`src/rtl/ps2_pkg.sv`:
```
// Shared definitions for the PS/2 keyboard receiver and the downstream key mapper.
package ps2_pkg;

    typedef enum logic [1:0] {
        ST_IDLE   = 2'd0,
        ST_DATA   = 2'd1,
        ST_PARITY = 2'd2,
        ST_STOP   = 2'd3
    } ps2_state_e;

    localparam int FRAME_DATA_BITS = 8;

    // Set-2 scan codes used by the game controls; right paddle keys arrive E0-prefixed.
    localparam logic [7:0] SC_BREAK       = 8'hF0;
    localparam logic [7:0] SC_EXTENDED    = 8'hE0;
    localparam logic [7:0] SC_PADDLE_L_UP = 8'h1D;
    localparam logic [7:0] SC_PADDLE_L_DN = 8'h1B;
    localparam logic [7:0] SC_PADDLE_R_UP = 8'h75;
    localparam logic [7:0] SC_PADDLE_R_DN = 8'h72;

    function automatic logic odd_parity_ok(input logic [7:0] d, input logic p);
        return (^d) ^ p;
    endfunction

endpackage

```
`src/rtl/ps2_line_filter.sv`:
```
// Two-flop synchronizer plus a run-length filter for one PS/2 line; flags 1->0 transitions
// of the filtered level with a single-cycle strobe.
module ps2_line_filter #(
    parameter int FILTER_LEN = 8
) (
    input  logic clk_vga,
    input  logic rst,
    input  logic line_i,
    output logic level_o,
    output logic fe_o
);

    localparam int CW = (FILTER_LEN > 1) ? $clog2(FILTER_LEN) : 1;
    localparam logic [CW-1:0] CNT_LAST = CW'(FILTER_LEN - 1);

    logic [1:0]    sync_q;
    logic          level_q;
    logic          fe_q;
    logic [CW-1:0] cnt_q;

    always_ff @(posedge clk_vga) begin
        if (rst) begin
            sync_q  <= 2'b11;
            level_q <= 1'b1;
            fe_q    <= 1'b0;
            cnt_q   <= '0;
        end else begin
            sync_q <= {sync_q[0], line_i};
            fe_q   <= 1'b0;
            if (sync_q[1] == level_q) begin
                cnt_q <= '0;
            end else if (cnt_q == CNT_LAST) begin
                // FILTER_LEN consecutive differing samples: accept the new level
                level_q <= sync_q[1];
                fe_q    <= level_q;
                cnt_q   <= '0;
            end else begin
                cnt_q <= cnt_q + 1'b1;
            end
        end
    end

    assign level_o = level_q;
    assign fe_o    = fe_q;

endmodule

```
`src/rtl/ps2_rx.sv`:
```
// PS/2 device-to-host frame receiver (receive only) on clk_vga.
// Define PS2_RX_TIMEOUT_EN to abort partial frames after TIMEOUT_CYCLES without a falling edge.
//
// state     | meaning
// ST_IDLE   | waiting for a start bit on the next falling edge
// ST_DATA   | shifting in 8 data bits, LSB first
// ST_PARITY | capturing the odd-parity bit
// ST_STOP   | checking stop bit and parity, then publishing the byte
module ps2_rx
    import ps2_pkg::*;
#(
    parameter int FILTER_LEN     = 8,
    parameter int TIMEOUT_CYCLES = 5000
) (
    input  logic       clk_vga,
    input  logic       rst,
    input  logic       ps2_clk_in,
    input  logic       ps2_dat_in,
    output logic [7:0] data,
    output logic       data_valid,
    output logic       parity_err,
    output logic       frame_err,
    output logic       busy
);

    logic       clk_fe;
    logic       clk_level_unused;
    logic [1:0] dat_sync_q;
    logic       dat_s;

    ps2_state_e state_q;
    logic [2:0] bit_cnt_q;
    logic [7:0] shreg_q;
    logic       par_q;
    logic [7:0] data_q;
    logic       valid_q;
    logic       perr_q;
    logic       ferr_q;
    logic       expired;

    ps2_line_filter #(.FILTER_LEN(FILTER_LEN)) u_clk_filter (
        .clk_vga (clk_vga),
        .rst     (rst),
        .line_i  (ps2_clk_in),
        .level_o (clk_level_unused),
        .fe_o    (clk_fe)
    );

    always_ff @(posedge clk_vga) begin
        if (rst) dat_sync_q <= 2'b11;
        else     dat_sync_q <= {dat_sync_q[0], ps2_dat_in};
    end
    assign dat_s = dat_sync_q[1];

`ifdef PS2_RX_TIMEOUT_EN
    logic [12:0] wdog_q;

    always_ff @(posedge clk_vga) begin
        if (rst || clk_fe || state_q == ST_IDLE) wdog_q <= '0;
        else                                     wdog_q <= wdog_q + 1'b1;
    end
    assign expired = (state_q != ST_IDLE) && (wdog_q == 13'(TIMEOUT_CYCLES - 1));
`else
    logic [12:0] timeout_unused;
    assign timeout_unused = 13'(TIMEOUT_CYCLES);
    assign expired        = 1'b0;
`endif

    always_ff @(posedge clk_vga) begin
        if (rst) begin
            state_q   <= ST_IDLE;
            bit_cnt_q <= '0;
            shreg_q   <= '0;
            par_q     <= 1'b0;
            data_q    <= '0;
            valid_q   <= 1'b0;
            perr_q    <= 1'b0;
            ferr_q    <= 1'b0;
        end else begin
            valid_q <= 1'b0;
            perr_q  <= 1'b0;
            ferr_q  <= 1'b0;
            // a falling edge in the expiry cycle wins over the watchdog
            if (clk_fe) begin
                unique case (state_q)
                    ST_IDLE: begin
                        if (!dat_s) begin
                            state_q   <= ST_DATA;
                            bit_cnt_q <= '0;
                        end else begin
                            ferr_q <= 1'b1;
                        end
                    end
                    ST_DATA: begin
                        shreg_q <= {dat_s, shreg_q[7:1]};
                        if (bit_cnt_q == 3'(FRAME_DATA_BITS - 1)) state_q <= ST_PARITY;
                        else bit_cnt_q <= bit_cnt_q + 1'b1;
                    end
                    ST_PARITY: begin
                        par_q   <= dat_s;
                        state_q <= ST_STOP;
                    end
                    ST_STOP: begin
                        if (!dat_s) begin
                            ferr_q <= 1'b1;
                        end else if (odd_parity_ok(shreg_q, par_q)) begin
                            data_q  <= shreg_q;
                            valid_q <= 1'b1;
                        end else begin
                            perr_q <= 1'b1;
                        end
                        state_q <= ST_IDLE;
                    end
                    default: state_q <= ST_IDLE;
                endcase
            end else if (expired) begin
                ferr_q  <= 1'b1;
                state_q <= ST_IDLE;
            end
        end
    end

    assign data       = data_q;
    assign data_valid = valid_q;
    assign parity_err = perr_q;
    assign frame_err  = ferr_q;
    assign busy       = (state_q != ST_IDLE);

endmodule

```
`config.mk`:
```
export PLATFORM = asap7
export DESIGN_NAME = ps2_rx
export DESIGN_NICKNAME = d
export VERILOG_FILES = /design/src/rtl/ps2_pkg.sv /design/src/rtl/ps2_line_filter.sv /design/src/rtl/ps2_rx.sv
export SDC_FILE = /design/constraint.sdc
export NUM_CORES = 1
export LEC_CHECK = 0
export ABC_AREA = 0
export ABC_CLOCK_PERIOD_IN_PS = 470
export BUFFER_PORTS_ARGS = -buffer_cell BUFx2_ASAP7_75t_R
export CORE_MARGIN = 2
export CORE_UTILIZATION = 40
export CORNER = TC
export DETAILED_ROUTE_END_ITERATION = 10
export GPL_TIMING_DRIVEN = 1
export PLACE_DENSITY_LB_ADDON = 0.08
export RECOVER_POWER = 25
export SYNTH_ARGS = -nofsm -noshare
export SYNTH_HDL_FRONTEND = slang
export SYNTH_SLANG_ARGS = --single-unit
```
`constraint.sdc`:
```
# times in ps, capacitances in fF
create_clock -name clk_vga -period 470 [get_ports clk_vga]
set_clock_uncertainty 15 [all_clocks]
set_input_delay 94 -clock clk_vga [delete_from_list [all_inputs] [get_ports clk_vga]]
set_output_delay 94 -clock clk_vga [all_outputs]
set_load 2 [all_outputs]
```
==> impl_metrics.ini, run 1 <==
[route]
first_pass_iters = 3
vias = 1271
wl_um = 337
drc_errors = 0
antenna_left = 0
vias_per_cell = 5.60
avgRoutedWirePerCell_um = 1.48
drt_iter0_drc = 14

[critical_path]
cp.required_ps = 361
crit_type = reg2out
crit_family = flip-flops
cp_max_fo = 16
end_kind = output port
cp-start-kind = flop
path_buf_inv = 2
rrSetupSlack_ps = 171
slowest_delay_ps = 100
arrival_ps = 239
cp_cell_sequence = AND2x2 -> INVx1 -> BUFx2
slowest_stage = DFFHQNx1

[global_route]
overflow = 0
grt_use_m3 = 0.0620
grt_pass1_wl_um = 588
m4_usage = 0.0188
grt-busiest-layer = M2
grt_pass1_vias = 1271
gr-usage-m2 = 0.0739
grtUsageTotal = 0.0336
grt_max_degree = 21

[logic_synthesis]
yosysSeqAreaShare = 0.450
synth.most_common_cell = DFFHQNx1
synth-main-ff-cell = DFFHQNx1
netlist_top_cells_count = 34 x DFFHQNx1, 32 x INVx1, 13 x OA21x2
yosys.area.top_type = DFFHQNx1
ys_ff_latch = 34
ys_top_cells_by_area = DFFHQNx1 45%, AOI211x1 7.1%, INVx1 6.3%, OA21x2 6.0%, OA211x2 4.8%
synth_top_area_share = 0.450
synth_cell_types = 23
synth-async-reset-ratio = 0
synth_warnings = 1
syn_nets = 166
syn_area_um2 = 22.0
avgSynthCellArea_um2 = 0.136
syn_inst = 162

[sta]
worst_pin_slew_ps = 118
slew_headroom = 0.630
hold_viol_final = 0
fin_crit_ps = 348
setup_slack_ps = 122
drv_slew = 0
setup_viol = 0
holdWs_ps = 30.6
fmax_ghz = 2.87
rsz0062_at_grt = no
setup_tns_ps = 0
timing.final.crit_share = 0.741

[floorplanning]
chipWidth_um = 11.4
pin_count = 16
start_util = 0.428
die_height_um = 11.4
dieArea_um2 = 130
coreArea_um2 = 51.6
rows = 26

[cells_and_area]
fin_area_um2 = 24.4
drive_gt1_frac = 0.331
syn_to_final_growth_pct = 10.5
diodes = 0
utilization = 0.473
final_cells = 227
num-nets-final = 179

[power]
p_leak_nw = 22.2
irDropWorstVdd_v = 0.00110
total_power_mw = 0.130
power_density_mw_per_mm2 = 5340

[clock_network]
insertion_delay_ps = 50
postCtsSetupRepairBufs = 0
clock-root-buffer = BUFx2
cts_resized = 0
cts_tree = built
htreeDepth = 2
cts_buffers = 5
ctsHoldBuffers = 0
clockBufferDepth = 2
clk_pin_slew_ps = 30
clock-sinks = 34

[placement]
dp_hpwl_um = 251
gp_congestion = 0.523
port-buffer-count = 15
dpl_cell_area_um2 = 23.9
pre_cts_ws_ps = 168
dp_cells = 220

[flow_run]
max_cap_violations = 0

[hold_path]
hold_class = reg2reg

[status]
status = complete, no violations
==> sequential cells by signal, summed over array words and instances, names as in the netlist <==
name,flops
frame_err,1
state_q,2
u_clk_filter.fe_o,1
bit_cnt_q,3
data,8
u_clk_filter.level_o,1
data_valid,1
dat_sync_q,2
u_clk_filter.cnt_q,3
shreg_q,8
par_q,1
u_clk_filter.sync_q,2
parity_err,1
==> worst register-to-register path, stage by stage (launching register included) <==
cell	delay, ps
DFFHQNx1	67
XNOR2x2	43
XNOR2x1	23
XNOR2x1	24
XNOR2x1	47
NOR2x2	43
AOI211x1	22
==> power by group <==
group	switching (mW)	internal, mW
logic	0.00198	0.00108
clock network	0.0263	0.0150
registers	0.000437	0.0853
total	0.0287	0.101
==> worst paths after layout <==
check                               from                endpoint  cells after the start
setup / recovery              state_q[1]                    busy                      3
hold / removal    u_clk_filter.sync_q[0]  u_clk_filter.sync_q[1]                      1
setup reg to reg              shreg_q[5]                 data[4]                      6
hold reg to reg   u_clk_filter.sync_q[0]  u_clk_filter.sync_q[1]                      1
==> cell type report <==
cell class | instances | area [µm²]
inverters | 32 | 1.40
flip-flops and latches | 34 | 9.91
fillers | 273 | 27.2
repair buffers | 15 | 1.09
well taps | 52 | 1.52
clock buffers | 7 | 0.510
multi-input cells | 87 | 9.93
==> routing by layer <==
| metal | vias up | wire length (µm) | part of all wire |
|---|---|---|---|
| M2 | 665 | 152 | 0.45 |
| M7 | - | 0 | 0 |
| M3 | 44 | 156 | 0.46 |
| M1 | 553 | - | - |
| M5 | 0 | 5 | 0.015 |
| M4 | 9 | 22 | 0.065 |
| M6 | 0 | 0 | 0 |
==> cell families (layout without fill, tap and decap cells) <==
group / count (synthesis) / after routing / share of synthesized area
XOR/XNOR: 10 / 10 / 0.0747
buffers and inverters: 41 / 54 / 0.0999
AO/OA/AOI/OAI: 44 / 44 / 0.237
flip-flops: 34 / 34 / 0.450
AND/OR/NAND/NOR: 33 / 33 / 0.138
==> layout by cell type, fill, tap and decap left out, types with 2 or more instances in the layout <==
| cell type | n |
|---|---|
| XOR2x2 | 3 |
| XNOR2x1 | 3 |
| NOR2x1 | 3 |
| OR3x1 | 5 |
| OR2x2 | 4 |
| OA211x2 | 9 |
| AO21x1 | 10 |
| AND3x1 | 6 |
| DFFHQNx1 | 34 |
| AO221x1 | 2 |
| BUFx2 | 22 |
| XNOR2x2 | 4 |
| AOI211x1 | 9 |
| AND2x2 | 2 |
| OA21x2 | 13 |
| OR4x1 | 3 |
| INVx1 | 32 |
| NAND2x1 | 7 |
Note: power is estimated with default switching activity, not from simulation.
==> run 2: changes to the inputs <==
ABC_AREA = 1   (was 0)
ABC_CLOCK_PERIOD_IN_PS = 320   (was 470)
clock period = 320 ps   (was 470 ps; I/O delays follow)
==> run 2 against run 1 <==
Net effect:
- die area is 7.0% higher
- global-route usage is 0.15 points higher
- register-to-register slack worse by 140 ps
- final area is 16% higher
- synthesized area is 11% higher
- via count is 16% higher
- utilization is 1.2 points higher
- non-clock buffer count is 7 higher
- sequential power is 47% higher
- largest cell class unchanged
- largest power group unchanged
==> impl_metrics.ini, run 2 <==
[cells_and_area]
syn_to_final_growth_pct = 15.9
fin_area_um2 = 28.3
final_cells = 275
drive_gt1_frac = 0.279
utilization = 0.485
seq_area_um2 = 9.91
fill_cells = 317
multiInputGateArea_um2 = 12.2
layout_common_cells = 38 x INVx1, 34 x DFFHQNx1, 27 x NOR2x1, 21 x NAND2x1, 21 x BUFx2
num-nets-final = 222
final_common_cell = INVx1
diodes = 0

[clock_network]
ctsHoldBuffers = 0
clock-sinks = 34
postCtsSetupRepairBufs = 0
clock-root-buffer = BUFx2
insertion_delay_ps = 53
clockBufferDepth = 2
cts_resized = 0
cts_tree = built
clk_pin_slew_ps = 33
cts_buffers = 5
htreeDepth = 2

[sta]
hold_viol_final = 0
setup_slack_ps = 35.7
fin_crit_ps = 284
drv_slew = 0
holdWs_ps = 13.8
worst_pin_slew_ps = 91.9
setup_tns_ps = 0
setup_viol = 0
slew_headroom = 0.713
fmax_ghz = 3.52
timing.final.crit_share = 0.888
rsz0062_at_grt = no

[route]
drt-m2-wl_um = 150
avgRoutedWirePerCell_um = 1.39
wl_m4_um = 18
antenna_left = 0
drc_errors = 0
first_pass_iters = 2
vias = 1478
vias_per_cell = 5.37
wl_m3_um = 204
wl_um = 381
drt_iter0_drc = 33

[floorplanning]
die_height_um = 11.8
chipWidth_um = 11.8
coreArea_um2 = 58.4
dieArea_um2 = 140
pin_count = 16
rows = 28
start_util = 0.419

[global_route]
grt_max_degree = 18
grt_pass1_vias = 1455
grt_pass1_wl_um = 628
overflow = 0
grtUsageTotal = 0.0351

[critical_path]
cp_max_fo = 8
slowest_delay_ps = 68
end_kind = flop
slowest_stage = DFFHQNx1
cp-start-kind = flop
crit_type = reg2reg
cp.required_ps = 346
path_buf_inv = 1
crit_family = compound AO/OA/AOI/OAI gates
cp_cell_sequence = BUFx3 -> AND2x2 -> OAI21x1 -> NAND3x1 -> NAND3x1 -> AOI21x1 -> OAI21x1 -> NOR2x1
arrival_ps = 310

[logic_synthesis]
synth-async-reset-ratio = 0
syn_area_um2 = 24.4
synth_warnings = 1
synth-main-ff-cell = DFFHQNx1
netlist_top_cells_count = 38 x INVx1, 34 x DFFHQNx1, 27 x NOR2x1
ys_top_cells_by_area = DFFHQNx1 41%, NOR2x1 9.7%, NAND2x1 7.5%, INVx1 6.8%, OAI21x1 5.7%
yosysSeqAreaShare = 0.406
syn_nets = 201
syn_inst = 197
avgSynthCellArea_um2 = 0.124
ys_ff_latch = 34
yosys.area.top_type = DFFHQNx1
synth.most_common_cell = INVx1
synth_cell_types = 20
synth_top_area_share = 0.406

[placement]
port-buffer-count = 15
dp_hpwl_um = 305
gp_congestion = 0.514
dp_cells = 265
dpl_cell_area_um2 = 27.0
pre_cts_ws_ps = 10.2

[flow_run]
max_cap_violations = 0

[status]
status = complete, no violations

[power]
power_density_mw_per_mm2 = 8520
p_int_mw = 0.193
p_leak_nw = 28.0
irDropWorstVdd_v = 0.00219
netSwitchingFraction = 0.201
power_frac_clock = 0.457
pwr-share-comb = 0.022
total_power_mw = 0.241
seqPwrFrac = 0.522
p_sw_mw = 0.0485

[hold_path]
hold_class = in2reg
run 2: cell types whose count changed in the layout (fill, tap and decap cells not counted), sizes merged, moves of 8 or more:
cell    delta
NOR2      +23
NAND2     +14
OAI21     +11
AOI211     -9
OA21       -9
BUF        +8
run 2: cell type report:
cell class | instances | area share
clock buffers | 8 | 0.0396
inverters | 38 | 0.0587
multi-input cells | 117 | 0.432
flip-flops and latches | 34 | 0.350
well taps | 56 | 0.0577
repair buffers | 22 | 0.0618
run 2: per-layer routing:
layer / vias up / GRT usage / part of all wire
M7: - / 0 / 0
M6: 0 / 0 / 0
M1: 650 / - / -
M3: 34 / 0.0766 / 0.54
M2: 782 / 0.0687 / 0.39
M4: 12 / 0.0162 / 0.047
M5: 0 / 0.00831 / 0.021
run 2: logic make-up (layout without fill, tap and decap cells):
logic type / Yosys count / in the layout / synth area share
simple gates: 69 / 69 / 0.257
flops: 34 / 34 / 0.406
xor+xnor: 12 / 12 / 0.0788
compound gates: 36 / 36 / 0.165
buf+inv: 46 / 68 / 0.0937
run 2: path summary, 6_finish.rpt:
path | startpoint | end | slack, ps | cells past startpoint
worst max-delay path | shreg_q[3] | data[6] | 36 | 8
worst min register to register | dat_sync_q[0] | dat_sync_q[1] | 30 | 1
worst min-delay path | ps2_clk_in | u_clk_filter.sync_q[0] | 14 | 2
worst max register to register | shreg_q[3] | data[6] | 36 | 8
run 2: worst reg2reg max path, stage by stage (launching register included):
cell	delay [ps]
DFFHQNx1	68
BUFx3	29
AND2x2	23
OAI21x1	15
NAND3x1	23
NAND3x1	17
AOI21x1	47
OAI21x1	24
NOR2x1	13
run 2: power groups by stage:
stage | clock, mW | sequential (mW) | combinational (mW)
5_1_grt | 0.115 | 0.126 | 0.00558
3_3_place_gp | 0 | 0.131 | 0.00537
2_1_floorplan | 0 | 0.131 | 0.00453
3_5_place_dp | 0 | 0.131 | 0.00541
6_report | 0.110 | 0.126 | 0.00525
4_1_cts | 0.112 | 0.126 | 0.00541
